### src/rtl/mips_pkg.sv
// Shared MIPS definitions: fetch FSM states, opcode/funct codes, reset PC.
// Latency: n/a (types and constants only).
// Backpressure: n/a.
package mips_pkg;

  typedef enum logic [1:0] {
    ST_FETCH = 2'd0,
    ST_ISSUE = 2'd1,
    ST_HALT  = 2'd2
  } fetch_state_t;

  localparam logic [31:0] RESET_PC_DEFAULT = 32'h0000_0000;

  // Primary opcodes decoded by control
  localparam logic [5:0] OP_SPECIAL = 6'h00;
  localparam logic [5:0] OP_J       = 6'h02;
  localparam logic [5:0] OP_JAL     = 6'h03;
  localparam logic [5:0] OP_BNE     = 6'h05;

  // SPECIAL funct codes
  localparam logic [5:0] FN_JR      = 6'h08;
  localparam logic [5:0] FN_SYSCALL = 6'h0C;

  // Word offset to byte offset, sign-extended to 32 bits
  function automatic logic [31:0] branch_offset(input logic [15:0] imm);
    return {{14{imm[15]}}, imm, 2'b00};
  endfunction

endpackage

### src/rtl/next_pc_calc.sv
// Next-PC selection: halt > jump (J/JAL or JR) > taken branch > pc+4.
// Latency: purely combinational.
// Backpressure: none; caller decides when the result is committed.
module next_pc_calc
  import mips_pkg::*;
(
  input  logic [31:0] i_pc,
  input  logic        i_halt,
  input  logic        i_jump,
  input  logic        i_jump_sel,
  input  logic [25:0] i_jump_target,
  input  logic [31:0] i_jr_addr,
  input  logic        i_branch_taken,
  input  logic [15:0] i_branch_imm,
  output logic [31:0] o_next_pc,
  output logic        o_fault
);

  logic [31:0] w_pc_plus4;

  // Priority redirect mux; a misaligned JR keeps the pc and flags a fault
  always_comb begin
    w_pc_plus4 = i_pc + 32'd4;
    o_next_pc  = w_pc_plus4;
    o_fault    = 1'b0;
    if (i_halt) begin
      o_next_pc = i_pc;
    end else if (i_jump) begin
      if (i_jump_sel) begin
        if (i_jr_addr[1:0] != 2'b00) begin
          o_fault   = 1'b1;
          o_next_pc = i_pc;
        end else begin
          o_next_pc = i_jr_addr;
        end
      end else begin
        o_next_pc = {w_pc_plus4[31:28], i_jump_target, 2'b00};
      end
    end else if (i_branch_taken) begin
      o_next_pc = w_pc_plus4 + branch_offset(i_branch_imm);
    end
  end

endmodule

### src/rtl/fetch_unit.sv
// Instruction fetch: imem req/ack read, then valid/ready issue to decode.
// Latency: 2 cycles per instruction with zero-wait memory, +1 per wait cycle.
// Backpressure: instruction held stable in ISSUE until instr_ready; no fetch meanwhile.
module fetch_unit
  import mips_pkg::*;
#(
  parameter logic [31:0] RESET_PC = RESET_PC_DEFAULT
) (
  input  logic        clk,
  input  logic        rst_n,
  output logic        imem_req,
  output logic [31:0] imem_addr,
  input  logic        imem_ack,
  input  logic [31:0] imem_rdata,
  output logic        instr_valid,
  input  logic        instr_ready,
  output logic [31:0] instr,
  output logic [5:0]  opcode,
  output logic [5:0]  funct,
  output logic [31:0] pc_out,
  output logic [31:0] pc_plus4,
  input  logic        jump,
  input  logic        jump_sel,
  input  logic [25:0] jump_target,
  input  logic [31:0] jr_addr,
  input  logic        branch_taken,
  input  logic [15:0] branch_imm,
  input  logic        halt,
  output logic        halted,
  output logic        fault,
  output logic [31:0] instret
);

  fetch_state_t r_state;
  fetch_state_t w_state_nxt;
  logic [31:0]  r_pc;
  logic [31:0]  r_instr;
  logic         r_halted;
  logic         r_fault;
  logic [31:0]  r_instret;
  logic         r_run;
  logic [31:0]  w_next_pc;
  logic         w_fault;
  logic         w_accept;
  logic         w_capture;

  next_pc_calc u_next_pc_calc (
    .i_pc           (r_pc),
    .i_halt         (halt),
    .i_jump         (jump),
    .i_jump_sel     (jump_sel),
    .i_jump_target  (jump_target),
    .i_jr_addr      (jr_addr),
    .i_branch_taken (branch_taken),
    .i_branch_imm   (branch_imm),
    .o_next_pc      (w_next_pc),
    .o_fault        (w_fault)
  );

  assign w_accept  = (r_state == ST_ISSUE) && instr_ready;
  assign w_capture = (r_state == ST_FETCH) && r_run && imem_ack;

  assign imem_addr = r_pc;
  assign instr     = r_instr;
  assign opcode    = r_instr[31:26];
  assign funct     = r_instr[5:0];
  assign pc_out    = r_pc;
  assign pc_plus4  = r_pc + 32'd4;
  assign halted    = r_halted;
  assign fault     = r_fault;
  assign instret   = r_instret;

  // Keeps imem_req low while reset is held; goes high on the first edge after release
  always_ff @(posedge clk or negedge rst_n) begin
    if (!rst_n) r_run <= 1'b0;
    else        r_run <= 1'b1;
  end

  // FSM state register
  always_ff @(posedge clk or negedge rst_n) begin
    if (!rst_n) r_state <= ST_FETCH;
    else        r_state <= w_state_nxt;
  end

  // Next state and handshake outputs
  always_comb begin
    w_state_nxt = r_state;
    imem_req    = 1'b0;
    instr_valid = 1'b0;
    case (r_state)
      ST_FETCH: begin
        imem_req = r_run;
        if (w_capture) w_state_nxt = ST_ISSUE;
      end
      ST_ISSUE: begin
        instr_valid = 1'b1;
        if (w_accept) w_state_nxt = (halt || w_fault) ? ST_HALT : ST_FETCH;
      end
      ST_HALT: begin
        w_state_nxt = ST_HALT;
      end
      default: begin
        w_state_nxt = ST_FETCH;
      end
    endcase
  end

  // Datapath: capture fetched word, commit pc/counters/status on accept
  always_ff @(posedge clk or negedge rst_n) begin
    if (!rst_n) begin
      r_pc      <= RESET_PC;
      r_instr   <= 32'd0;
      r_halted  <= 1'b0;
      r_fault   <= 1'b0;
      r_instret <= 32'd0;
    end else begin
      if (w_capture) r_instr <= imem_rdata;
      if (w_accept) begin
        r_instret <= r_instret + 32'd1;
        r_pc      <= w_next_pc;
        if (halt || w_fault) r_halted <= 1'b1;
        if (w_fault)         r_fault  <= 1'b1;
      end
    end
  end

endmodule

### config.mk
export PLATFORM = asap7
export DESIGN_NAME = fetch_unit
export DESIGN_NICKNAME = d
export VERILOG_FILES = /design/src/rtl/mips_pkg.sv /design/src/rtl/next_pc_calc.sv /design/src/rtl/fetch_unit.sv
export SDC_FILE = /design/constraint.sdc
export NUM_CORES = 1
export LEC_CHECK = 0
export ABC_AREA = 0
export BUFFER_PORTS_ARGS = -buffer_cell BUFx4_ASAP7_75t_R
export CORE_ASPECT_RATIO = 1.2
export CORE_MARGIN = 1
export CORE_UTILIZATION = 40
export CORNER = BC
export CTS_BUF_LIST = BUFx8_ASAP7_75t_R BUFx16f_ASAP7_75t_R
export DETAILED_ROUTE_END_ITERATION = 8
export HOLD_SLACK_MARGIN = 8.0
export PLACE_DENSITY = 0.69
export SYNTH_ARGS = -nofsm -noshare
export SYNTH_HDL_FRONTEND = slang
export SYNTH_SLANG_ARGS = --single-unit
### constraint.sdc
# times in ps, capacitances in fF
create_clock -name clk -period 630 [get_ports clk]
set_input_delay 63 -clock clk [delete_from_list [all_inputs] [get_ports clk]]
set_output_delay 63 -clock clk [all_outputs]
set_load 1 [all_outputs]
Word-level counts from Yosys, hierarchy flattened
Cells that the tools add are included.
- register bits: 101
- latch bits: 0
- bits in writable memories: 0
- ROM bits: 0
- input port bits: 114
- output and inout port bits: 176
- logic and storage cells: 40
- memories: 0
- add/subtract/negate cells: 3
- multipliers: 0
- divide/modulo/power cells: 0
- order comparisons: 0
- equal/unequal tests: 5
- shift-type cells: 0
- multiplexer cells: 14
- bitwise gates (word level): 1
- reductions and logical operators: 10
- operators with widths (kind ; count):
    2-to-1 mux 32 bit ; 4
    adder 32 x 1 -> 32 bit (second input constant) ; 1
    adder 32 x 3 -> 32 bit (second input constant) ; 1
    adder 32 bit ; 1
    2-to-1 mux 1 bit ; 6
    2-to-1 mux 2 bit ; 3
    case mux 2 bit (3 select lines) ; 1
    AND reduction 2 bit ; 3
    inequality test 2 bit (second input constant) ; 2
    logical AND 1 bit ; 3
    inequality test 3 bit (second input constant) ; 1
    AND reduction 3 bit ; 1
    equality test 2 x 1 -> 1 bit (second input constant) ; 1
    equality test 2 bit (second input constant) ; 1
    logical NOT 2 bit ; 1
    nonzero test 2 bit ; 1
    logical OR 1 bit ; 1
    inverter 1 bit ; 1

Depth between registers and ports, before layout
Gate-level depths: netlist of run 1.
- word-level depth: 9
- depth in mapped cells: 16
- depth with buffers taken out: 15

By module
From an unflattened synthesis of run 1, not the netlist that was laid out.
- cells, all modules: 1288
- area, all modules: 155.525 um^2
- modules (own cells, without submodules) (module ; instances ; cells each ; area an instance (um^2) ; sequential area each (um^2)):
    next_pc_calc ; 1 ; 733 ; 78.265 ; 0.000
    fetch_unit ; 1 ; 555 ; 77.259 ; 38.287

Least setup slack after synthesis of run 1
No wires, ideal clock.
- path kind: register -> register
- start point: reg r_pc[2], in the netlist imem_addr[2]
- end point: reg r_pc[31], in the netlist imem_addr[31]
- library setup time: 5.9 ps
- arrival time: 388.9 ps
- data required time: 624.1 ps
- path slack: 235.1 ps
- stages on the path, launching flop included: 17
- path buffers: 1
- period minus slack after synthesis: 394.9 ps
- cells stage by stage: DFFASRHQNx1 BUFx2 NOR3x1 OR2x2 INVx1 FAx1 INVx1 OR5x1 AND3x1 OA22x2 AO22x1 AO21x1 AO211x2 AO31x2 AND2x2 OR4x1 OA211x2
- word-level cells in the longest chain between the ends: 4
- elaborated cells on any way between the ends: 5
- those cells by class: 2 x add/sub; 3 x mux
- ends and longest elaborated chain (what ; RTL line ; text):
    start, declared ; fetch_unit.sv:36 ; logic [31:0] r_pc;
    start signal, assigned ; fetch_unit.sv:120 ; r_pc <= w_next_pc;
    adder 32 x 3 -> 32 bit ; -- ;
    net pc_plus4[4] ; fetch_unit.sv:21 ; output logic [31:0] pc_plus4,
    adder 32 bit ; next_pc_calc.sv:40 ; o_next_pc = w_pc_plus4 + branch_offset(i_branch_imm);
    2-to-1 mux 32 bit ; next_pc_calc.sv:39 ; end else if (i_branch_taken) begin
    2-to-1 mux 32 bit ; next_pc_calc.sv:28 ; end else if (i_jump) begin
The timed path passes the listed nets, and every way through them passes these cells.
A chain may end at the register's enable or synchronous reset.

Worst setup path in the final report of run 1
- start point: reg r_pc[9], in the netlist imem_addr[9]
- end point: reg r_pc[21], in the netlist imem_addr[21]
- word-level cells in the longest chain between the ends: 4
- ends and longest elaborated chain (what ; RTL line ; text):
    adder 32 x 3 -> 32 bit * ; next_pc_calc.sv:23 ; w_pc_plus4 = i_pc + 32'd4;
    adder 32 bit ; next_pc_calc.sv:40 ;
    2-to-1 mux 32 bit * ; next_pc_calc.sv:39 ;
    2-to-1 mux 32 bit * ; next_pc_calc.sv:28 ;
Mark *: on every way between the ends. The rest lies on a longest branch, timed or not.

==> run summary, run 1 <==
GRT
- **global-route wire length before repair** 5.61 mm
- **GR Overflow Total** 0
- **via count of the first global-routing pass** 10100
- **combined global-route utilization of all metal layers** 0.108
- **largest net degree at the start of global routing** 102

Worst setup path
- **Max FO, Critical Path** 17
- **Crit path max-delay family** simple AND/OR/NAND/NOR gates
- **CP cell instances** OR5x1 > OR4x1 > OR3x1 > AND2x4 > OR3x1 > AO222x2 > AO21x1 > AND3x1 > OA21x2 > XOR2x2 > OA21x2
- **WP buf/inv** 0
- **arrival time reported for the critical path endpoint** 489 ps
- **worst r2r path cells** 11
- **max incr delay on CP** 88 ps
- **Critical Path Sink Type** register
- **critical-path cell with the highest stage delay** OR5x1
- **number of cells on the critical path** 11
- **Setup crit start kind** register
- **critical path required time** 660 ps
- **critical path class** reg -> reg

Floorplanning
- **initial core utilization** 0.405
- **x dimension of the die** 18.8 um
- **top-level port count** 290
- **Die Footprint** 416 sq um
- **number of placement rows** 74
- **chip height** 22.1 um
- **Core Region** 334 sq um

Min path
- **class of the tightest hold or removal check** in -> reg
- **count of cells along the worst hold path** 2

Timing
- **Max-Slew Margin vs Limit** 0.226
- **crit path time final** 459 ps
- **number of pins with negative max-slew slack in the final report** 0
- **maximum clock rate** 2.18 GHz
- **summed negative setup slack over all endpoints** 0 ps
- **Worst-Margin Slew** 248 ps
- **worst clock skew on the final layout** 5.28 ps
- **Setup Viol. Count Final** 0
- **final critical-path share of the clock period** 0.728
- **Final Hold Viols** 0
- **unrepaired setup endpoints after global routing** false

Final layout
- **number of antenna cells inserted** 0
- **share of final-layout standard cells stronger than drive strength 1** 0.422
- **number of fill cells** 1759
- **relative area change from synthesis to final layout** 25.1%
- **final instance count without filler cells** 1549
- **# nets final** 1512
- **most used cells in the layout excluding fill and tap cells** BUFx4, INVx1, TIEHIx1
- **most common library cell in the layout ignoring fill and taps** BUFx4

Run status
- **result of the run** complete, no violations

Place
- **number of input and output port buffers inserted** 289
- **Placed Cells incl. Taps** 1533
- **HPWL reported at the end of detailed placement** 2.92 mm
- **GPL Wtd Cong** 0.590

Routing
- **number of iterations in the first detailed-routing pass** 4
- **wire length on M4** 484 um
- **total routed wire length on the M2 layer** 1.36 mm
- **drt via density** 7.27
- **Detailed Route Iter0 Violations** 301
- **total length of routed M3 wires** 1.81 mm
- **aggregate routed wire length** 3.78 mm
- **post-detailed-route count of antenna-violating nets** 0
- **number of remaining DRC errors** 0
- **vias post-DR** 11300
- **routed wirelength normalized by instance count** 2.44 um

Clock network
- **buffers inserted during post-CTS setup optimization** 0
- **CTS Root Cell** BUFx8
- **insertion delay of the later-clocked pin in the worst-skew pair** 48 ps
- **Gates resized, CTS repair** 0
- **CTS HTree Levels** 3
- **clock-pin transition on the worst setup and hold timing paths** 18 ps
- **Clock Sink Count** 101
- **CTS tree** done
- **Max Buffers Root-to-Sink** 2
- **number of buffers added by the clock tree synthesis step** 9
- **hold buffer count at CTS** 0

Run
- **max-capacitance violation count** 0

Synth
- **Netlist Area Pre-Place** 135 sq um
- **portion of the post-synthesis area used by sequential elements** 0.283
- **total number of yosys warnings** 1
- **synthesized area per cell** 0.123 sq um
- **Cell variety after synth** 47
- **#FFs+latches synth** 101
- **async set-reset flop share out of synthesis** 1.00
- **Synth Flop Type** DFFASRHQNx1
- **Post-Syn Instances** 1100

Pwr
- **leakage power of the design** 98.2 nW
- **ratio of total power to cell area** 11600 nW/um^2
- **IR drop worst, VDD** 2.58 mV

cell usage after synthesis (4+ instances only):
| library cell | instances | area, sq um |
|---|---|---|
| AND2x2 | 56 | 4.90 |
| AND3x1 | 27 | 2.36 |
| AND4x1 | 13 | 1.33 |
| AO21x1 | 98 | 8.57 |
| AO221x1 | 4 | 0.583 |
| AO22x1 | 8 | 1.05 |
| AO31x2 | 5 | 1.17 |
| AO32x1 | 9 | 1.05 |
| AOI211x1 | 7 | 1.22 |
| AOI21x1 | 23 | 2.68 |
| AOI22x1 | 10 | 1.46 |
| BUFx2 | 101 | 7.36 |
| DFFASRHQNx1 | 101 | 38.3 |
| INVx1 | 153 | 6.69 |
| MAJx2 | 10 | 1.31 |
| NAND2x1 | 50 | 4.37 |
| NAND3x1 | 4 | 0.642 |
| NOR2x1 | 66 | 5.77 |
| NOR3x1 | 18 | 2.89 |
| OA211x2 | 28 | 3.27 |
| OA21x2 | 40 | 4.08 |
| OA22x2 | 7 | 1.02 |
| OA31x2 | 8 | 1.75 |
| OAI21x1 | 27 | 3.15 |
| OR2x2 | 23 | 2.01 |
| OR3x1 | 42 | 3.67 |
| OR3x2 | 5 | 0.510 |
| OR3x4 | 6 | 0.787 |
| OR4x1 | 28 | 2.86 |
| OR4x2 | 4 | 0.467 |
| OR5x1 | 12 | 1.40 |
| XNOR2x2 | 76 | 12.2 |
| XOR2x2 | 5 | 0.802 |
worst paths after layout:
path / from / to / slack, ps
max: imem_addr[9] / imem_addr[21] / 171
min: imem_rdata[15] / instr[15] / 35
max reg2reg: imem_addr[9] / imem_addr[21] / 171
min reg2reg: instret[31] / instret[31] / 42
max in group asynchronous: rst_n / imem_addr[7] / 519
min in group asynchronous: rst_n / instret[21] / 39
worst reg2reg max path, stage by stage (launching register included):
cell and delay [ps]:
DFFASRHQNx1 71, OR5x1 89, OR4x1 74, OR3x1 37, AND2x4 23, OR3x1 21
AO222x2 29, AO21x1 26, AND3x1 17, OA21x2 17, XOR2x2 24, OA21x2 15
layer usage:
layer / global-route usage / up-vias / part of all wire
M3: 0.219 / 811 / 0.48
M7: 0 / - / 0
M5: 0.0279 / 2 / 0.034
M1: - / 4163 / -
M6: 0 / 0 / 0.00026
M2: 0.238 / 6159 / 0.36
M4: 0.0417 / 128 / 0.13
logic make-up after synthesis:
family | count (synthesis) | synth area share
flip-flops | 101 | 0.283
AND/OR/NAND/NOR | 359 | 0.256
adder cells (fa/ha/maj) | 12 | 0.0127
XOR/XNOR | 83 | 0.0986
AO/OA/AOI/OAI | 282 | 0.241
buffers and inverters | 262 | 0.109
other | 1 | 0.000323
final cells by class:
cell class / count / area [sq um] / area share
well taps: 148 / 4.32 / 0.0255
clock buffers: 9 / 1.57 / 0.00930
tie cells: 102 / 4.46 / 0.0264
clock inverters: 7 / 1.98 / 0.0117
flip-flops and latches: 101 / 38.3 / 0.226
inverters: 156 / 6.87 / 0.0406
multi-input cells: 736 / 82.2 / 0.486
repair buffers: 290 / 29.6 / 0.175
power by group:
group	switching (mW)	leakage [nW]	internal [mW]
registers	0.125	11.9	0.354
logic	0.555	84.1	0.734
clock network	0.111	2.21	0.0784
metrics by stage:
stage	cell area [sq um]	hold slack, ps	worst slack, ps	utilization	total power [mW]
floorplan	140	40.8	235	-	1.38
global placement	166	41.8	183	0.496	1.77
detailed placement	166	42.4	182	0.496	1.77
CTS	169	32.3	175	0.506	1.96
global route	169	30.9	160	0.506	2.03
finish	169	35.1	171	0.506	1.96
sequential cells by signal, summed over array words and instances, names as in the netlist:
| name | cells |
|---|---|
| imem_addr | 32 |
| instret | 32 |
| fault | 1 |
| r_run | 1 |
| instr | 32 |
| halted | 1 |
| r_state | 2 |
(Power assumes the default switching activity.)
==> run 2, diff against run 1 <==
ABC_AREA = 1   (was 0)
PLACE_DENSITY = 0.68   (was 0.69)
clock period = 470 ps   (was 630 ps; I/O delays follow)
==> run summary, run 2 <==
Synth
- **most repeated cell in the gate-level netlist after synthesis** INVx1
- **async set-reset flop share out of synthesis** 1.00, unchanged
- **synthesized area per cell** 0.122 sq um, -0.57%
- **Cell variety after synth** 44, -6.4%
- **Netlist Area Pre-Place** 138 sq um, +2.0%
- **most instantiated cells after synthesis** INVx1, NOR2x1, DFFASRHQNx1
- **#FFs+latches synth** 101, unchanged
- **Synth Flop Type** DFFASRHQNx1
- **cell types with the largest area share after synthesis** DFFASRHQNx1, XOR2x2, NOR2x1
- **share of the synthesized area in the top cell type** 0.277, -0.00567
- **Post-Syn Instances** 1129, +2.6%
- **total number of yosys warnings** 1, unchanged
- **cell taking the most area after synthesis** DFFASRHQNx1
- **portion of the post-synthesis area used by sequential elements** 0.277, -0.00567

Run status
- **result of the run** complete, no violations

Floorplanning
- **number of placement rows** 75, +1.4%
- **chip height** 22.4 um, +0.93%
- **x dimension of the die** 19.0 um, +0.91%
- **Die Footprint** 424 sq um, +1.8%
- **Core Region** 342 sq um, +2.3%
- **initial core utilization** 0.403, -0.00113
- **top-level port count** 290, unchanged

Pwr
- **ratio of total power to cell area** 15900 nW/um^2, +37%
- **Psw** 1.22 mW, +55%
- **clock network fraction of design power** 0.087, -0.010
- **internal power** 1.52 mW, +31%
- **switching share of power** 0.445, +0.0410
- **Overall Power** 2.75 mW, +40%
- **IR drop worst, VDD** 3.44 mV, +33%
- **fraction of power consumed by sequential logic** 0.206, -0.039
- **combinational share of power** 0.707, +0.049
- **leakage power of the design** 95.9 nW, -2.4%

Worst setup path
- **Setup crit start kind** register
- **Worst R2R Start** imem_addr[2]
- **critical path required time** 500 ps, -160 ps
- **R2R Path End** imem_addr[30]
- **register-to-register setup slack** 91 ps, -80 ps
- **critical-path cell with the highest stage delay** DFFASRHQNx1
- **critical path class** reg -> reg
- **arrival time reported for the critical path endpoint** 409 ps, -80 ps
- **worst r2r path cells** 15, +4
- **Max FO, Critical Path** 10, -7
- **CP cell instances** NOR2x2 > NAND2x2 > NOR3x1 > NAND2x1 > NAND2x1 > XOR2x2 > NOR2x1 > NAND2x1 > INVx1 > NAND3x1 > NOR2x1 > NOR2x1 > AND2x2 > OAI21x1 > AOI21x1
- **Critical Path Sink Type** register
- **max incr delay on CP** 62 ps, -26 ps

Routing
- **Detailed Route Iter0 Violations** 233, -23%
- **vias post-DR** 10900, -3.0%
- **number of remaining DRC errors** 0, unchanged
- **number of iterations in the first detailed-routing pass** 4, unchanged
- **drt via density** 6.81, -6.4%
- **routed wirelength normalized by instance count** 2.31 um, -5.6%
- **post-detailed-route count of antenna-violating nets** 0, unchanged
- **aggregate routed wire length** 3.70 mm, -2.2%

Clock network
- **CTS HTree Levels** 3, unchanged
- **hold buffer count at CTS** 0, unchanged
- **Gates resized, CTS repair** 0, unchanged
- **CTS tree** done
- **number of buffers added by the clock tree synthesis step** 9, unchanged
- **Clock Sink Count** 101, unchanged
- **Max Buffers Root-to-Sink** 2, unchanged
- **buffers inserted during post-CTS setup optimization** 0, unchanged
- **CTS Root Cell** BUFx8
- **clock-pin transition on the worst setup and hold timing paths** 15 ps, -3 ps
- **insertion delay of the later-clocked pin in the worst-skew pair** 46 ps, -2 ps

Timing
- **summed negative setup slack over all endpoints** 0 ps, unchanged
- **number of pins with negative max-slew slack in the final report** 0, unchanged
- **final critical-path share of the clock period** 0.806, +0.0772
- **unrepaired setup endpoints after global routing** false
- **Max-Slew Margin vs Limit** 0.0825, -0.143
- **worst clock skew on the final layout** 3.92 ps, -1.37 ps
- **maximum clock rate** 2.64 GHz, +21%
- **Setup Viol. Count Final** 0, unchanged
- **Final Hold Viols** 0, unchanged
- **Worst-Margin Slew** 294 ps, +45.8 ps
- **crit path time final** 379 ps, -80.2 ps

GRT
- **combined global-route utilization of all metal layers** 0.106, -0.00157
- **GR Overflow Total** 0, unchanged
- **largest net degree at the start of global routing** 102, unchanged
- **global-route wire length before repair** 5.66 mm, +0.87%
- **via count of the first global-routing pass** 10600, +4.4%

Final layout
- **relative area change from synthesis to final layout** 25.2%, about the same
- **most used cells in the layout excluding fill and tap cells** BUFx4, INVx1, NOR2x1
- **# nets final** 1566, +3.6%
- **share of final-layout standard cells stronger than drive strength 1** 0.343, -0.0789
- **number of fill cells** 1869, +6.3%
- **number of antenna cells inserted** 0, unchanged
- **most common library cell in the layout ignoring fill and taps** BUFx4

Place
- **number of input and output port buffers inserted** 289, unchanged
- **HPWL reported at the end of detailed placement** 3.05 mm, +4.5%
- **GPL Wtd Cong** 0.619, +4.9%

Min path
- **class of the tightest hold or removal check** in -> async

Run
- **max-capacitance violation count** 0, unchanged

[run 2: power by group through the flow]
| stage | clock (mW) | sequential, mW | combinational, mW |
|---|---|---|---|
| floorplan | 0 | 0.547 | 1.43 |
| global route | 0.254 | 0.573 | 2.03 |
| detailed placement | 0 | 0.573 | 1.95 |
| CTS | 0.243 | 0.565 | 1.95 |
| global placement | 0 | 0.572 | 1.94 |
| finish | 0.239 | 0.565 | 1.94 |
[run 2: metrics by stage]
step                cell area (sq um)  cells  hold WS, ps  setup WS (ps)  utilization
floorplan                         143   1230         30.1            120            -
global placement                  170   1589         37.3            101        0.497
detailed placement                170   1589         37.8           95.0        0.497
CTS                               173   1605         21.6           93.1        0.505
global route                      173   1605         21.6           74.8        0.505
finish                            173   1605         19.4           91.4        0.505
[run 2: how the worst max path moves through the flow]
stage                            start            end  slack [ps]  depth (start not counted)
after global placement    imem_addr[2]  imem_addr[30]         101                         15
final                     imem_addr[2]  imem_addr[30]          91                         15
after detailed placement  imem_addr[2]  imem_addr[30]          95                         15
after CTS                 imem_addr[2]  imem_addr[30]          93                         15
after global routing      imem_addr[2]  imem_addr[30]          75                         15
after floorplan           imem_addr[2]  imem_addr[30]         120                         15
[run 2: layout make-up]
| class | instances | area (sq um) | share of cell area |
|---|---|---|---|
| Clock buffer | 11 | 1.92 | 0.0111 |
| Clock inverter | 5 | 0.714 | 0.00413 |
| Inverter | 195 | 8.68 | 0.0502 |
| Multi-Input combinational cell | 747 | 84.5 | 0.489 |
| Sequential cell | 101 | 38.3 | 0.221 |
| Tap cell | 150 | 4.37 | 0.0253 |
| Tie cell | 102 | 4.46 | 0.0258 |
| Timing Repair Buffer | 294 | 29.9 | 0.173 |
[run 2: cell families after synthesis]
| kind of cell | after synthesis | share of synthesized area |
|---|---|---|
| AND/OR/NAND/NOR | 377 | 0.273 |
| XOR/XNOR | 78 | 0.0914 |
| other | 1 | 0.000317 |
| adder cells (fa/ha/maj) | 2 | 0.00296 |
| buffers and inverters | 280 | 0.111 |
| AO/OA/AOI/OAI | 290 | 0.245 |
| flip-flops | 101 | 0.277 |
[run 2: worst max-delay path, delay by kind of cell (launching register included)]
| family | cells | cell delay (ps) |
|---|---|---|
| simple gates | 11 | 234 |
| flops | 1 | 62 |
| xor+xnor | 1 | 30 |
| compound gates | 2 | 17 |
| buf+inv | 1 | 13 |
[run 2: layer usage]
metal | vias up | share of wire | GRT usage | wire, um
M7 | - | 0 | 0 | 0
M6 | 0 | 0 | 0 | 0
M5 | 0 | 0.049 | 0.0365 | 180
M4 | 190 | 0.10 | 0.0376 | 377
M3 | 699 | 0.50 | 0.221 | 1840
M2 | 5896 | 0.35 | 0.222 | 1300
M1 | 4138 | - | - | -
